--- config.mk ---
export PLATFORM = ihp-sg13g2
export DESIGN_NAME = id_ex_alu_decode
export DESIGN_NICKNAME = d
export VERILOG_FILES = /design/src/rtl/id_ex_alu_decode.sv
export SDC_FILE = /design/constraint.sdc
export NUM_CORES = 1
export LEC_CHECK = 0
export BUFFER_PORTS_ARGS = -buffer_cell sg13g2_buf_2
export CORE_UTILIZATION = 50
export CTS_CLUSTER_DIAMETER = 100
export DETAILED_ROUTE_END_ITERATION = 12
export PLACE_DENSITY_LB_ADDON = 0.25
export REMOVE_ABC_BUFFERS = 1
export SKIP_CTS_REPAIR_TIMING = 1
export SYNTH_ARGS = -nofsm -noshare
export SYNTH_HDL_FRONTEND = slang
export SYNTH_SLANG_ARGS = --single-unit
--- constraint.sdc ---
create_clock -name clk_i -period 1.4 [get_ports clk_i]
set_input_delay 0.07 -clock clk_i [delete_from_list [all_inputs] [get_ports clk_i]]
set_output_delay 0.07 -clock clk_i [all_outputs]
set_load 0.01 [all_outputs]
--- src/rtl/id_ex_alu_decode.sv ---
// ID/EX stage: decodes the IF/ID instruction into an ALU op code, operands and control,
// then registers it with stall, flush and bubble handling plus an illegal-instruction counter.
module id_ex_alu_decode (
  input  logic        clk_i,
  input  logic        reset_i,
  input  logic [31:0] instruction_i,
  input  logic        in_valid_i,
  input  logic        stall_i,
  input  logic        flush_i,
  input  logic [31:0] rs_data_i,
  input  logic [31:0] rt_data_i,
  input  logic [31:0] pc_plus4_i,
  output logic [5:0]  alu_control_o,
  output logic [31:0] operand_a_o,
  output logic [31:0] operand_b_o,
  output logic [31:0] store_data_o,
  output logic [4:0]  write_reg_o,
  output logic        reg_write_o,
  output logic        mem_read_o,
  output logic        mem_write_o,
  output logic        is_branch_o,
  output logic        is_jump_o,
  output logic [1:0]  mem_size_o,
  output logic        out_valid_o,
  output logic        illegal_instr_o,
  output logic [7:0]  illegal_count_o
);

  localparam logic [5:0] AluAnd   = 6'd0;
  localparam logic [5:0] AluOr    = 6'd1;
  localparam logic [5:0] AluXor   = 6'd2;
  localparam logic [5:0] AluNor   = 6'd3;
  localparam logic [5:0] AluAdd   = 6'd4;
  localparam logic [5:0] AluSub   = 6'd5;
  localparam logic [5:0] AluMul   = 6'd6;
  localparam logic [5:0] AluSlt   = 6'd7;
  localparam logic [5:0] AluSll   = 6'd8;
  localparam logic [5:0] AluSrl   = 6'd9;
  localparam logic [5:0] AluBeq   = 6'd10;
  localparam logic [5:0] AluBne   = 6'd11;
  localparam logic [5:0] AluBgtz  = 6'd12;
  localparam logic [5:0] AluBgez  = 6'd13;
  localparam logic [5:0] AluBltz  = 6'd14;
  localparam logic [5:0] AluBlez  = 6'd15;
  localparam logic [5:0] AluPassA = 6'd16;
  localparam logic [5:0] AluPassB = 6'd17;

  localparam logic [1:0] SizeWord = 2'b00;
  localparam logic [1:0] SizeHalf = 2'b01;
  localparam logic [1:0] SizeByte = 2'b10;

  typedef struct packed {
    logic [5:0]  alu;
    logic [31:0] a;
    logic [31:0] b;
    logic [31:0] sd;
    logic [4:0]  wr;
    logic        rw;
    logic        mr;
    logic        mw;
    logic        br;
    logic        j;
    logic [1:0]  ms;
    logic        ov;
    logic        ill;
  } idex_t;

  logic [5:0]  op, funct;
  logic [4:0]  rs, rt, rd, shamt;
  logic [15:0] imm;
  logic [31:0] imm_sext, imm_zext;

  assign op       = instruction_i[31:26];
  assign rs       = instruction_i[25:21];
  assign rt       = instruction_i[20:16];
  assign rd       = instruction_i[15:11];
  assign shamt    = instruction_i[10:6];
  assign funct    = instruction_i[5:0];
  assign imm      = instruction_i[15:0];
  assign imm_sext = {{16{imm[15]}}, imm};
  assign imm_zext = {16'b0, imm};

  idex_t dec;
  logic  illegal;

  always_comb begin
    dec     = '0;
    illegal = 1'b0;
    case (op)
      6'h00: begin
        dec.a  = rs_data_i;
        dec.b  = rt_data_i;
        dec.wr = rd;
        dec.rw = 1'b1;
        case (funct)
          6'h20: dec.alu = AluAdd;
          6'h22: dec.alu = AluSub;
          6'h24: dec.alu = AluAnd;
          6'h25: dec.alu = AluOr;
          6'h26: dec.alu = AluXor;
          6'h27: dec.alu = AluNor;
          6'h2A: dec.alu = AluSlt;
          6'h00: begin
            dec.alu = AluSll;
            dec.a   = {27'b0, shamt};
          end
          6'h02: begin
            dec.alu = AluSrl;
            dec.a   = {27'b0, shamt};
          end
          6'h08: begin
            dec.alu = AluPassA;
            dec.b   = '0;
            dec.wr  = '0;
            dec.rw  = 1'b0;
            dec.j   = 1'b1;
          end
          default: illegal = 1'b1;
        endcase
      end
      6'h1C: begin
        dec.alu = AluMul;
        dec.a   = rs_data_i;
        dec.b   = rt_data_i;
        dec.wr  = rd;
        dec.rw  = 1'b1;
        if (funct != 6'h02) illegal = 1'b1;
      end
      6'h08, 6'h0A, 6'h0C, 6'h0D, 6'h0E: begin
        dec.a  = rs_data_i;
        dec.wr = rt;
        dec.rw = 1'b1;
        case (op)
          6'h08:   begin dec.alu = AluAdd; dec.b = imm_sext; end
          6'h0A:   begin dec.alu = AluSlt; dec.b = imm_sext; end
          6'h0C:   begin dec.alu = AluAnd; dec.b = imm_zext; end
          6'h0D:   begin dec.alu = AluOr;  dec.b = imm_zext; end
          default: begin dec.alu = AluXor; dec.b = imm_zext; end
        endcase
      end
      6'h23, 6'h21, 6'h20: begin
        dec.alu = AluAdd;
        dec.a   = rs_data_i;
        dec.b   = imm_sext;
        dec.sd  = rt_data_i;
        dec.wr  = rt;
        dec.rw  = 1'b1;
        dec.mr  = 1'b1;
        dec.ms  = (op == 6'h23) ? SizeWord : (op == 6'h21) ? SizeHalf : SizeByte;
      end
      6'h2B, 6'h29, 6'h28: begin
        dec.alu = AluAdd;
        dec.a   = rs_data_i;
        dec.b   = imm_sext;
        dec.sd  = rt_data_i;
        dec.mw  = 1'b1;
        dec.ms  = (op == 6'h2B) ? SizeWord : (op == 6'h29) ? SizeHalf : SizeByte;
      end
      6'h04, 6'h05: begin
        dec.alu = (op == 6'h04) ? AluBeq : AluBne;
        dec.a   = rs_data_i;
        dec.b   = rt_data_i;
        dec.br  = 1'b1;
      end
      6'h06, 6'h07: begin
        dec.alu = (op == 6'h06) ? AluBlez : AluBgtz;
        dec.a   = rs_data_i;
        dec.br  = 1'b1;
      end
      6'h01: begin
        dec.a  = rs_data_i;
        dec.br = 1'b1;
        case (rt)
          5'd0:    dec.alu = AluBltz;
          5'd1:    dec.alu = AluBgez;
          default: illegal = 1'b1;
        endcase
      end
      6'h02: dec.j = 1'b1;
      6'h03: begin
        dec.alu = AluPassB;
        dec.b   = pc_plus4_i;
        dec.wr  = 5'd31;
        dec.rw  = 1'b1;
        dec.j   = 1'b1;
      end
      default: illegal = 1'b1;
    endcase

    // Writes to $0 are architecturally dead, so drop the enable here.
    if (dec.wr == 5'd0) dec.rw = 1'b0;

    if (illegal) begin
      dec     = '0;
      dec.ill = 1'b1;
    end
    dec.ov = 1'b1;
  end

  idex_t      pipe_d, pipe_q;
  logic [7:0] cnt_d, cnt_q;

  always_comb begin
    pipe_d = pipe_q;
    cnt_d  = cnt_q;
    if (flush_i) begin
      pipe_d = '0;
    end else if (!stall_i) begin
      if (!in_valid_i) begin
        pipe_d = '0;
      end else begin
        pipe_d = dec;
        if (dec.ill && cnt_q != 8'hFF) cnt_d = cnt_q + 8'd1;
      end
    end
  end

  always_ff @(posedge clk_i) begin
    if (reset_i) begin
      pipe_q <= '0;
      cnt_q  <= '0;
    end else begin
      pipe_q <= pipe_d;
      cnt_q  <= cnt_d;
    end
  end

  assign alu_control_o   = pipe_q.alu;
  assign operand_a_o     = pipe_q.a;
  assign operand_b_o     = pipe_q.b;
  assign store_data_o    = pipe_q.sd;
  assign write_reg_o     = pipe_q.wr;
  assign reg_write_o     = pipe_q.rw;
  assign mem_read_o      = pipe_q.mr;
  assign mem_write_o     = pipe_q.mw;
  assign is_branch_o     = pipe_q.br;
  assign is_jump_o       = pipe_q.j;
  assign mem_size_o      = pipe_q.ms;
  assign out_valid_o     = pipe_q.ov;
  assign illegal_instr_o = pipe_q.ill;
  assign illegal_count_o = cnt_q;

endmodule
* Yosys cells after proc, flatten, opt, wreduce, memory -nomap -nowiden
Index checks and enable logic that the tools add are counted.
Word-level totals: register bits after elaboration 124, input port bits 133, output and inout port bits 124, logic and storage cells 102
Operators by class: add/sub/neg operators 1, equality and inequality tests 31, multiplexer cells 31, bitwise logic cells 2, reduce and logical (&&, ||, !) cells 23
Operators by type and width (number):
- 116-bit two-way mux | 2
- 32-bit one-hot mux with 5 select lines | 1
- 32-bit two-way mux | 4
- 6-bit equality test (second input constant) | 13
- 32-bit one-hot mux with 2 select lines | 1
- 6-bit one-hot mux with 8 select lines | 1
- 5-bit one-hot mux with 9 select lines | 1
- 6-bit by 4-bit equality test with 1-bit output (second input constant) | 6
- 17-bit OR reduction | 2
- 6-bit by 3-bit equality test with 1-bit output (second input constant) | 4
- 6-bit one-hot mux with 4 select lines | 1
- 6-bit by 2-bit equality test with 1-bit output (second input constant) | 3
- 2-bit OR reduction | 7
- 6-bit logical NOT | 2
- 3-bit one-hot mux with 4 select lines | 1
- 5-bit logical NOT | 2
- 2-bit two-way mux | 5
- 10-bit OR reduction | 1
- 5-bit OR reduction | 2
- 1-bit two-way mux | 9
- 3-bit OR reduction | 3
- 8-bit by 1-bit adder with 8-bit output (second input constant) | 1
- 8-bit != test (second input constant) | 1
- 4-bit one-hot mux with 2 select lines | 1
- other kinds (13) | 14

* Logic depth before layout (Yosys ltp)
Gate-level depths: netlist (run 1).
depth after elaboration 8, gate-level depth with buffers 10, gate-level depth less buffers 6

* Worst setup path after synthesis (run 1)
No wires, ideal clock.
path type input to register, start point input port instruction_i[5], end point register pipe_q, in the netlist operand_a_o[12], arrival 1.149 ns, data required time 1.274 ns, path slack 0.124 ns, stages 10, buffers on the path 4, cells stage by stage buf_8 nor4_2 and2_1 nand4_1 a221oi_1 buf_2 nand3_1 buf_4 buf_8 o21ai_1
Between the ends: word-level cells in the longest chain between the ends 6, elaborated cells on any way between the ends 20, those cells by class eq/ne (10); mux (7); reduce/logical (3)
Ends and longest elaborated chain:
- start: declaration | line 6 | input logic [31:0] instruction_i,
- 6-bit by 4-bit equality test with 1-bit output, or another cell as far along | line 95 | case (funct)
- 10-bit OR reduction (no line) or 2-bit OR reduction (tied branches)
- 1-bit two-way mux or 32-bit two-way mux (tied branches) | line 95
- 1-bit one-hot mux with 4 select lines or 32-bit one-hot mux with 2 select lines (tied branches) | line 89 | case (op)
- 116-bit two-way mux * | line 193 | if (illegal) begin
- 116-bit two-way mux * | line 209 | if (!in_valid_i) begin
- end signal: assignment | line 223 | pipe_q <= pipe_d;
- end: declaration | line 200 | idex_t pipe_d, pipe_q;
Every way passes the cells marked *; elsewhere a longest branch is shown, timed or not. A chain may end at the register's enable or synchronous reset.

* Worst setup path in the final report (run 1)
start point input port instruction_i[31], end point register pipe_q, in the netlist operand_a_o[2]
Between the ends: word-level cells in the longest chain between the ends 5, elaborated cells on any way between the ends 26, those cells by class eq/ne (19); mux (4); reduce/logical (3)
Ends and longest elaborated chain (line):
- 6-bit equality test, or another cell as far along | 89
- 17-bit OR reduction (no line)
- 1-bit one-hot mux with 4 select lines or 32-bit one-hot mux with 2 select lines (tied branches) | 89
- 116-bit two-way mux * | 193
- 116-bit two-way mux * | 209
Marks and branches as above.

==> results of run 1 <==
==> power by group through the flow <==
stage / clock [mW] / sequential [mW] / combinational, mW
floorplan: 0 / 4.82 / 0.168
global placement: 0 / 4.82 / 0.457
detailed placement: 0 / 4.82 / 0.462
CTS: 4.77 / 4.78 / 0.466
global route: 4.99 / 4.78 / 0.744
finish: 4.81 / 4.78 / 0.696
==> cells in the final DEF (no fill, tap or decap), types with 4 or more instances in the layout <==
master | netlist | layout
and2_1 | 28 | 28
nor2_1 | 56 | 56
a21o_1 | 4 | 4
nand3_1 | 8 | 8
a21oi_1 | 12 | 12
inv_1 | 40 | 45
buf_16 | 0 | 16
nand4_1 | 4 | 4
nor3_1 | 5 | 5
o21ai_1 | 88 | 88
dlygate4sd3_1 | 0 | 108
nor4_1 | 4 | 4
a22oi_1 | 51 | 51
buf_4 | 7 | 14
nor2b_1 | 12 | 12
and3_1 | 5 | 5
buf_2 | 9 | 269
mux2_1 | 5 | 5
tiehi | 1 | 123
nand2b_1 | 5 | 5
nand2_1 | 88 | 88
or2_1 | 4 | 4
or3_1 | 4 | 4
buf_1 | 35 | 60
dfrbpq_1 | 123 | 123
a221oi_1 | 42 | 42
buf_8 | 5 | 43
==> registers in the layout (all words and copies together), names as in the netlist, 2 cells and up <==
signal and count:
alu_control_o 5, illegal_count_o 8, mem_size_o 2, operand_a_o 32, operand_b_o 32, store_data_o 32, write_reg_o 5
==> how the worst max path moves through the flow <==
stage | to | slack [ps] | cells after the start | from
final | operand_a_o[2] | 60 | 11 | instruction_i[31]
after global routing | operand_a_o[2] | 20 | 11 | instruction_i[31]
after CTS | illegal_count_o[3] | 210 | 6 | illegal_count_o[2]
after detailed placement | operand_a_o[31] | -120 | 10 | instruction_i[5]
after global placement | operand_a_o[16] | -90 | 10 | instruction_i[5]
after floorplan | operand_a_o[10] | -820 | 6 | instruction_i[5]
==> area by class of cell <==
cell class              instances  area (um2)
flip-flops and latches        123        6030
repair buffers                461        5080
multi-input cells             432        4130
fillers                       719        3280
clock buffers                  49        1500
tie cells                     124         900
inverters                      40         218
clock inverters                 5        27.2
==> per-stage QoR <==
step           util, %  power [mW]  instance area [um2]  worst slack [ps]  std cells
3_3_place_gp      68.9        5.28                14600             -88.7       1072
2_1_floorplan        -        4.99                11300              -824        719
4_1_cts           76.2        10.0                16100               209       1126
6_report          84.5        10.3                17900              56.4       1234
3_5_place_dp      68.9        5.28                14600              -119       1072
5_1_grt           84.5        10.5                17900              16.9       1234
==> routing by layer <==
| metal | up-vias | global-route usage, % | part of all wire (%) | wire, um |
|---|---|---|---|---|
| Metal5 | - | 0 | 0.15 | 57 |
| Metal4 | 11 | 0.188 | 9.4 | 3480 |
| Metal3 | 466 | 17.5 | 38 | 14100 |
| Metal2 | 3424 | 30.7 | 52 | 19300 |
| Metal1 | 3434 | - | - | - |
==> synthesized netlist by cell type (all sizes together) <==
cell type / number / area, um2
nor2b: 13 / 122
nand2b: 5 / 45.4
or2: 4 / 36.3
inv: 40 / 218
nand3b: 2 / 25.4
a22oi: 51 / 553
and2: 28 / 254
and4: 1 / 14.5
nand3: 8 / 72.6
nor4: 6 / 87.1
a21o: 4 / 50.8
dfrbpq: 123 / 6030
o21ai: 88 / 798
a221oi: 42 / 610
tielo: 1 / 7.26
or3: 4 / 50.8
nor2: 56 / 406
nor3: 5 / 45.4
a21oi: 12 / 109
buf: 56 / 555
nand4: 4 / 43.5
nand2: 89 / 650
mux2: 5 / 90.7
and3: 5 / 63.5
tiehi: 1 / 7.26
==> kinds of logic (layout without fill, tap and decap cells) <==
kind of cell	Yosys count	in the layout	synth area share [%]
flops	123	123	55.1
simple gates	230	230	17.5
buf+inv	96	555	7.06
compound gates	197	197	19.4
mux	5	5	0.829
other cells	2	124	0.133
==> worst min-delay path, stage by stage <==
cell and delay (ps):
buf_2 60, a221oi_1 70, o21ai_1 80
==> results.md, run 1 <==
- Status: complete, but fails checks
- Violations in the final reports: hold timing, fanout limit
- Drt first pass iters: 5
- Max-fanout violation count: 1
- WL/cell: 30.0 um
- Leakage power: 386 nW
- Vias in the first global route: 6256
- Max Slew Vio Count: 0
- Hold path cells: 3
- Synthesized area: 10900 um2
- NetSw: ~1.8 mW
- GRT Util Overall: 11.7%
- CP startpoint kind: primary input
- First-pass GRT wire length: ~44000 um
- Period utilization: 96.0%
- Setup Skew: 1.24 ps
- Internal power: 8.54 mW
- Clock Tree Buf Depth: 3
- Die width: 183 um
- PD cells: about 580 nW/um2
- CTS sink cnt: 123
- Average cell area after synthesis: 16.8 um2
- Ratio of cells with drive above 1 in the final layout: 28.0%
- Die H: 183 um
- Slowest stage delay, CP: 400 ps
- Max-Cap Viols: 0
- Seq cells post-synth: 123
- Syn. warnings: 1
- Crit path max-delay family: buffers and inverters
- Root Driver: buf_8
- Worst r2r path cells: 6
- Clock power share: 46.7%
- Via count: 7335
- Switch share: between 15 and 20%
- Iteration-0 DRC count of the detailed router: 612
- Max_slew headroom: between 80% and 90%
- Crit path buf inv count: 6
- Fin Setup TNS: 0 ps
- Crit. End Element: flip-flop
- Inserted Clock Buffers: 49
- R2r setup slk: 220 ps
- Fin. Hold Viols: 5
- Post-route DRC: 0
- Routability cong.: 0.540
- Max FO, Critical Path: 5
- Cells after Synth: between 600 and 700
- Clock tree from TritonCTS: done
- Synth unique cells: 31
- Peak supply drop: around 9000 uV
- CP Cell Sequence: buf_2, buf_1, inv_1, buf_1, nand2_1, o21ai_1, o21ai_1, buf_1, a22oi_1, dlygate4sd3_1, o21ai_1
- RSZ-0062 raised after global routing: false
- Hold path endpoint: write_reg_o[3]
- Hold Slack: -21.0 ps
- Sequential power share: 46.5%
- Fin crit period: 1340 ps
- Grt total ovfl: 0
- H-tree depth: 5
- Data arrival, critical path: 1580 ps
- Hold Startpoint: instruction_i[19]
- DIE AREA: 33500 um2
- Initial antenna violation count: 0
- Core area: 21200 um2
- Antenna cell count: 0
- Reg2reg end: illegal_count_o[3]
- Least-Margin Pin Slew: 329 ps
- Worst path slowest cell: dlygate4sd3_1
- CTS clk-pin slew, worst paths: 20 ps
- Nets@finish: 1364
- Detailed Route WL: 37000 um
- Vias/cell: 5.94
- Area added between synthesis and finish: 63.4%
- Crit Path Category: in2reg
- Maximum number of pins on one net before global-route repair: 17
- # setup viols final: 0
- Clk Latency, worst-skew pair: 360 ps
- Well-Tap Cells: 0
- IO Count: 257
- Post-DP HPWL: 23700 um
- Type of the worst min-delay path: in2reg
- Reg2reg start: illegal_count_o[0]
- Initial Util: 51.7%
- PortBufs: 250
- CP required: 1640 ps
- Maximum clock frequency: 744 MHz
- Post-synthesis sequential area ratio: 55.1%
- Combinational share of power: under 10%
- Site row count: 38
- Number of nets with antenna violations after routing: 0
Note: power is estimated with default switching activity, not from simulation.
==> run 2, diff against run 1 <==
--- a/config.mk
+++ b/config.mk
@@ -5,10 +5,11 @@
 export SDC_FILE = /design/constraint.sdc
 export NUM_CORES = 1
 export LEC_CHECK = 0
-export BUFFER_PORTS_ARGS = -buffer_cell sg13g2_buf_2
-export CORE_UTILIZATION = 50
+export ABC_AREA = 1
+export CORE_UTILIZATION = 63
 export CTS_CLUSTER_DIAMETER = 100
 export DETAILED_ROUTE_END_ITERATION = 12
+export DONT_BUFFER_PORTS = 1
 export PLACE_DENSITY_LB_ADDON = 0.25
 export REMOVE_ABC_BUFFERS = 1
 export SKIP_CTS_REPAIR_TIMING = 1
==> run 2 against run 1 <==
The flow finishes with violations (hold timing, fanout limit, setup timing). Worst hold slack gained 8.3 ps. Total power down 19%. Clock power shrank 40%. Flip-flop and latch count unchanged. Fmax down 4.6%. Sequential power hardly changed. First-iteration DRC count up 27%. Critical path depth down 4. Setup slack lost 65 ps. Register-to-register slack got worse by 110 ps. Synthesized cell count increased by 22%. Largest cell class unchanged. Highest routed layer unchanged.
==> results.md, run 2 <==
- Syn. warnings: 1 (unchanged)
- Synthesized area: 11900 um2 (+8.6%)
- Post-DP HPWL: 22400 um (-5.3%)
- Leakage power: 268 nW (-31%)
- Peak supply drop: 9550 uV (+6.3%)
- Crit Path Category: in2reg
- CTS sink cnt: 123 (unchanged)
- Least-Margin Pin Slew: 508 ps (+179 ps)
- Site row count: 35 (-7.9%)
- Crit path max-delay family: buffers and inverters
- Most common cell after layout, fill and taps aside: dlygate4sd3_1
- DIE AREA: 29700 um2 (-11%)
- Routability cong.: 0.536 (-0.76%)
- Setup Skew: 4.50 ps (+3.26 ps)
- Utilization after layout: 89.6% (+5.1 points)
- GRT Util Overall: 12.5% (+0.79 points)
- Max-fanout violation count: 4 (+3)
- Crit path buf inv count: 5 (-1)
- Via count: 7654 (+4.3%)
- Slowest stage delay, CP: 430 ps (+30 ps)
- Most frequent cells in the layout: 150 x dlygate4sd3_1, 143 x nand2_1, 123 x dfrbpq_1, 123 x tiehi, 95 x nor2_1
- Max-Cap Viols: 0 (unchanged)
- Grt total ovfl: 0 (unchanged)
- Vias/cell: 6.67 (+12%)
- Max FO, Critical Path: 8 (+3)
- Initial Util: 65.7% (+14 points)
- Clk Latency, worst-skew pair: 430 ps (+70 ps)
- Type of the worst min-delay path: in2reg
- Fill cells: 496 (-31%)
- Post-synthesis sequential area ratio: 50.7% (-4.4 points)
- Fin Setup TNS: -9.07 ps (-9.07 ps)
- Drt first pass iters: 5 (unchanged)
- Cells after Synth: 798 (+22%)
- Status: complete, but fails checks
- Worst slack at placement: 1.27 ps (+120 ps)
- Vias in the first global route: 5786 (-7.5%)
- Area added between synthesis and finish: 36.4%
- Maximum clock frequency: 710 MHz (-4.6%)
- Post-route DRC: 0 (unchanged)
- Nets@finish: 1278 (-6.3%)
- Die H: 172 um (-5.8%)
- First-pass GRT wire length: 41700 um (-5.2%)
- Violations in the final reports: hold timing, fanout limit, setup timing
- Switch share: 18.6% (+1.5 points)
- Final instance area: 16200 um2 (-9.3%)
- Share of the synthesized area in the top cell type: 50.7% (-4.4 points)
- Placed instance area: 12800 um2 (-12%)
- Combinational share of power: 8.3% (+1.5 points)
- PortBufs: 0 (-100%)
- Maximum number of pins on one net before global-route repair: 118 (+101)
- Synth unique cells: 28 (-9.7%)
- Biggest area consumer among synthesized cells: dfrbpq_1
- Sequential power share: 57.3% (+11 points)
- Period utilization: 101% (+4.7 points)
- Count leader, synth: nand2_1
- Fin. Hold Viols: 2 (-3)
- Most frequent cells after synthesis: 144 x nand2_1, 123 x dfrbpq_1, 96 x nor2_1, 76 x a22oi_1, 72 x a21oi_1
- Cell mode on critical path: dlygate4sd3_1
- Clock tree from TritonCTS: done
- H-tree depth: 5 (unchanged)
- Well-Tap Cells: 0 (unchanged)
- Main synth FF type: dfrbpq_1
- CP required: 1710 ps (+70 ps)
- CP Cell Sequence: dlygate4sd3_1, nor2_1, inv_1, buf_2, buf_1, a21oi_1, dlygate4sd3_1
- Inserted Clock Buffers: 49 (unchanged)
- Crit. End Element: flip-flop
- IO Count: 257 (unchanged)
- CP startpoint kind: primary input
- Ratio of cells with drive above 1 in the final layout: 10.1% (-18 points)
- Core area: 18100 um2 (-14%)
- Average cell area after synthesis: 14.9 um2 (-11%)
- Max_slew headroom: 79.8% (-7.1 points)
- Antenna cell count: 0 (unchanged)
- Worst path slowest cell: dlygate4sd3_1
- Iteration-0 DRC count of the detailed router: 777 (+27%)
- Fin crit period: 1410 ps (+65.5 ps)
- Die width: 172 um (-5.8%)
- Final setup margin: -9.07 ps (-65.5 ps)
- Root Driver: buf_4
- Clock power share: 34.4% (-12 points)
- NetSw: 1.55 mW (-12%)
- Detailed Route WL: 39400 um (+6.5%)
- Data arrival, critical path: 1720 ps (+140 ps)
- Number of nets with antenna violations after routing: 0 (unchanged)
- PD cells: 514 nW/um2 (-11%)
- # setup viols final: 1 (+1)
- Initial antenna violation count: 0 (unchanged)
- Top post-synthesis cells by area: dfrbpq_1 51%, nand2_1 8.8%, a22oi_1 6.9%
- Hold Slack: -12.7 ps (+8.35 ps)
- WL/cell: 34.3 um (+14%)
- CTS clk-pin slew, worst paths: 40 ps (+20 ps)
- Max Slew Vio Count: 0 (unchanged)
- Internal power: 6.79 mW (-20%)
- Clock Tree Buf Depth: 3 (unchanged)
- Seq cells post-synth: 123 (unchanged)
-- run 2: cell types whose count changed after synthesis, sizes merged, moves of 5 or more --
cell    previous run  this run
nor2b             13        40
nand2             89       164
o21ai             88        45
a21oi             12        82
inv               40        67
mux2               5         0
nor2              56       104
nor4               6         0
a221oi            42         0
and2              28         7
a22oi             51        76
and3               5         0
nand3              8        20
-- run 2: layout make-up --
type                       instances  area, um2  area share, %
multi-input combinational        554       4880           30.1
sequential                       123       6030           37.2
clock buffer                      49        856           5.28
clock inverter                     5       27.2          0.168
inverter                          67        372           2.29
tie                              124        900           5.55
timing repair buffer             226       3150           19.4
-- run 2: final timing paths --
check             cells past startpoint                from                 end  slack (ps)
hold reg to reg                       2  illegal_count_o[3]  illegal_count_o[3]         350
hold / removal                        5             stall_i    alu_control_o[3]         -10
setup / recovery                      7             reset_i     store_data_o[5]          -9
setup reg to reg                     13  illegal_count_o[2]  illegal_count_o[4]         110
-- run 2: power groups by stage --
stage                     clock network (mW)  registers, mW  logic (mW)
after floorplan                            0           4.83       0.237
after global placement                     0           4.83       0.335
after detailed placement                   0           4.83       0.347
after CTS                               2.78           4.78       0.351
after global routing                    3.02           4.77       0.739
final                                   2.87           4.77       0.696
-- run 2: logic make-up (layout without fill, tap and decap cells) --
group / Yosys count / in the layout / synth area share (%)
and+or+nand+nor: 350 / 350 / 23.8
xor gates and xnor gates: 1 / 1 / 0.122
DFF: 123 / 123 / 50.7
other: 2 / 124 / 0.122
AOI/OAI and AO/OA: 203 / 203 / 17.1
buffers and inverters: 119 / 347 / 8.21
-- run 2: routing by layer --
metal | vias to the layer above | GRT usage, % | routed length, um
Metal1 | 3306 | - | -
Metal2 | 3616 | 32.3 | 19000
Metal3 | 715 | 19.1 | 15500
Metal4 | 17 | 0.0460 | 4780
Metal5 | - | 0 | 117
-- run 2: worst register-to-register path, stage by stage, from the launching register on --
cell and delay (ps):
dfrbpq_1 220, inv_1 70, nor2_1 100, nand2_1 90
nor2_1 120, nand2_2 90, nor2_2 90, a21oi_2 90
inv_2 60, nor2_1 70, nand2_2 50, nand2_1 60
nand2_1 40, nor2_1 30
-- run 2: per-stage QoR --
stage | total power, mW | instances
final | 8.34 | 1148
after floorplan | 5.06 | 868
after global routing | 8.53 | 1148
after detailed placement | 5.18 | 942
after CTS | 7.91 | 996
after global placement | 5.16 | 942
==> run 3, diff against run 2 <==
--- a/config.mk
+++ b/config.mk
@@ -5,14 +5,14 @@
 export SDC_FILE = /design/constraint.sdc
 export NUM_CORES = 1
 export LEC_CHECK = 0
-export ABC_AREA = 1
-export CORE_UTILIZATION = 63
+export CORE_UTILIZATION = 45
 export CTS_CLUSTER_DIAMETER = 100
 export DETAILED_ROUTE_END_ITERATION = 12
 export DONT_BUFFER_PORTS = 1
 export PLACE_DENSITY_LB_ADDON = 0.25
 export REMOVE_ABC_BUFFERS = 1
 export SKIP_CTS_REPAIR_TIMING = 1
+export SLEW_MARGIN = 10
 export SYNTH_ARGS = -nofsm -noshare
 export SYNTH_HDL_FRONTEND = slang
 export SYNTH_SLANG_ARGS = --single-unit
==> run 3 against run 2 <==
The flow finishes with violations (fanout limit). Fmax rose by 4.2%. Critical path depth rose by 1. Register-to-register slack improved by 30 ps. Worst hold slack improved by 16 ps. Global-route usage fell by 2.1 points. Sequential share of layout area rose by 1.2 points. First-iteration DRC count fell by 27%. Clock skew fell by 2.5 ps. Flip-flop and latch count did not move. Setup slack improved by 56 ps. Combinational power fell by 20%. Largest power group unchanged. Highest routed layer unchanged.
==> results.md, run 3 (synthesized netlist as in run 1, its figures left out) <==
- IO Count: 257 (unchanged)
- CP required: 1640 ps (-70 ps)
- DIE AREA: 36500 um2 (+23%)
- Crit. End Element: flip-flop
- Nets@finish: 1104 (-14%)
- Initial Util: 46.5% (-19 points)
- Root Driver: buf_8
- Max FO, Critical Path: 7 (-1)
- Most frequent cells in the layout: 136 x dlygate4sd3_1, 123 x dfrbpq_1, 123 x tiehi
- Clock tree from TritonCTS: done
- Iteration-0 DRC count of the detailed router: 564 (-27%)
- Hold Slack: 3.72 ps (+16.4 ps)
- # setup viols final: 0 (-1)
- Status: complete, but fails checks
- Area added between synthesis and finish: 43.7%
- Well-Tap Cells: 0 (unchanged)
- Finished Layout Cells: 974 (-15%)
- Number of nets with antenna violations after routing: 0 (unchanged)
- Data arrival, critical path: 1600 ps (-120 ps)
- Max-fanout violation count: 4 (unchanged)
- Vias/cell: 6.41 (-3.8%)
- Least-Margin Pin Slew: 596 ps (+88.5 ps)
- Max Slew Vio Count: 0 (unchanged)
- PD cells: 644 nW/um2 (+25%)
- Cell mode on critical path: dlygate4sd3_1
- Most common cell after layout, fill and taps aside: dlygate4sd3_1
- Maximum number of pins on one net before global-route repair: 49 (-58%)
- First-pass GRT wire length: 41800 um (+0.21%)
- Clk Latency, worst-skew pair: 370 ps (-60 ps)
- Fin crit period: 1350 ps (-56.3 ps)
- Initial antenna violation count: 0 (unchanged)
- Setup Skew: 1.96 ps (-2.53 ps)
- Violations in the final reports: fanout limit
- CP startpoint kind: primary input
- Fin Setup TNS: 0 ps (+9.07 ps)
- GRT Util Overall: 10.4% (-2.1 points)
- Post-route DRC: 0 (unchanged)
- Detailed Route WL: 33400 um (-15%)
- Final instance area: 15700 um2 (-3.1%)
- Crit path max-delay family: buffers and inverters
- Peak supply drop: 17700 uV (+85%)
- Max_slew headroom: 76.2% (-3.5 points)
- Antenna cell count: 0 (unchanged)
- Crit Path Category: in2reg
- Clock Tree Buf Depth: 3 (unchanged)
- Vias in the first global route: 5270 (-8.9%)
- Fin. Hold Viols: 0 (-2)
- Fill cells: 1065 (+110%)
- Die H: 191 um (+11%)
- Post-DP HPWL: 22900 um (+2.0%)
- Type of the worst min-delay path: in2reg
- Ratio of cells with drive above 1 in the final layout: 8.11% (-2.0 points)
- Site row count: 40 (+14%)
- Leakage power: 628 nW (+130%)
- Placed cells: 783 (-17%)
- Worst path slowest cell: dlygate4sd3_1
- CP Cell Sequence: dlygate4sd3_1, nand2b_1, nor3_1, nor2b_1, buf_8, a22oi_1, dlygate4sd3_1, nor2_1
- Via count: 6246 (-18%)
- Period utilization: 96.6% (-4.0 points)
- CTS clk-pin slew, worst paths: 30 ps (about the same)
- H-tree depth: 5 (unchanged)
- Max-Cap Viols: 0 (unchanged)
- Placed instance area: 11900 um2 (-6.7%)
- Inserted Clock Buffers: 49 (unchanged)
- Drt first pass iters: 5 (unchanged)
- Grt total ovfl: 0 (unchanged)
- Maximum clock frequency: 739 MHz (+4.2%)
- WL/cell: 34.3 um (about the same)
- Slowest stage delay, CP: 400 ps (-30 ps)
- Routability cong.: 0.490 (-8.6%)
- Die width: 191 um (+11%)
- CTS sink cnt: 123 (unchanged)
- PortBufs: 0 (unchanged)
- Core area: 23500 um2 (+30%)
- Crit path buf inv count: 3 (-2)
==> run 3: changes by cell type in the layout (fill, tap and decap cells not counted), moves of 15 or more <==
| cell | previous run | this run |
|---|---|---|
| a221oi_1 | 0 | 42 |
| buf_1 | 59 | 39 |
| a22oi_1 | 76 | 51 |
| a21oi_1 | 71 | 12 |
| nand2_1 | 143 | 88 |
| nor2_1 | 95 | 56 |
| inv_1 | 68 | 45 |
| buf_8 | 19 | 40 |
| buf_4 | 34 | 7 |
| and2_1 | 7 | 28 |
| o21ai_1 | 45 | 88 |
| buf_16 | 2 | 17 |
| nand2_2 | 21 | 1 |
| nor2b_1 | 39 | 12 |
==> run 3: worst paths after layout <==
| kind | start | slack (ps) | depth (start not counted) | endpoint |
|---|---|---|---|---|
| worst min-delay path | instruction_i[30] | 4 | 3 | alu_control_o[1] |
| worst max register to register | illegal_count_o[0] | 140 | 6 | illegal_count_o[3] |
| worst min register to register | operand_a_o[12] | 320 | 2 | operand_a_o[12] |
| worst max-delay path | in_valid_i | 50 | 8 | store_data_o[26] |
==> run 3: area by class of cell <==
cell class,instances,area [um2],share of cell area [%]
tie,124,900,5.72
clock inverter,5,27.2,0.173
sequential,123,6030,38.3
timing repair buffer,201,2920,18.5
multi-input combinational,432,4130,26.3
clock buffer,49,1500,9.57
inverter,40,218,1.39
==> run 3: power by group <==
group,internal (mW),total (mW),switching (mW)
registers,4.78,4.79,0.00970
logic,0.290,0.554,0.264
clock network,3.39,4.77,1.38
==> run 3: worst register-to-register path: stages, from the launching register on <==
cell and delay (ps):
dfrbpq_1 260, and4_1 200, and3_1 160, nand3_1 170, nand2_1 140, nor4_1 80
mux2_1 130
==> run 3: through the flow <==
stage | utilization (%) | worst slack (ps) | power (mW)
after floorplan | - | -824 | 4.99
after global placement | 50.7 | -25.8 | 5.07
after detailed placement | 50.7 | -50.9 | 5.08
after CTS | 57.2 | 140 | 9.83
after global routing | 66.9 | -25.7 | 10.4
final | 66.9 | 47.3 | 10.1
==> run 3: routing by layer <==
metal | vias to the layer above | wire length [um] | GRT usage [%]
Metal1 | 2923 | - | -
Metal2 | 2984 | 17800 | 26.9
Metal3 | 332 | 13400 | 15.8
Metal4 | 7 | 2170 | 0.110
Metal5 | - | 31 | 0
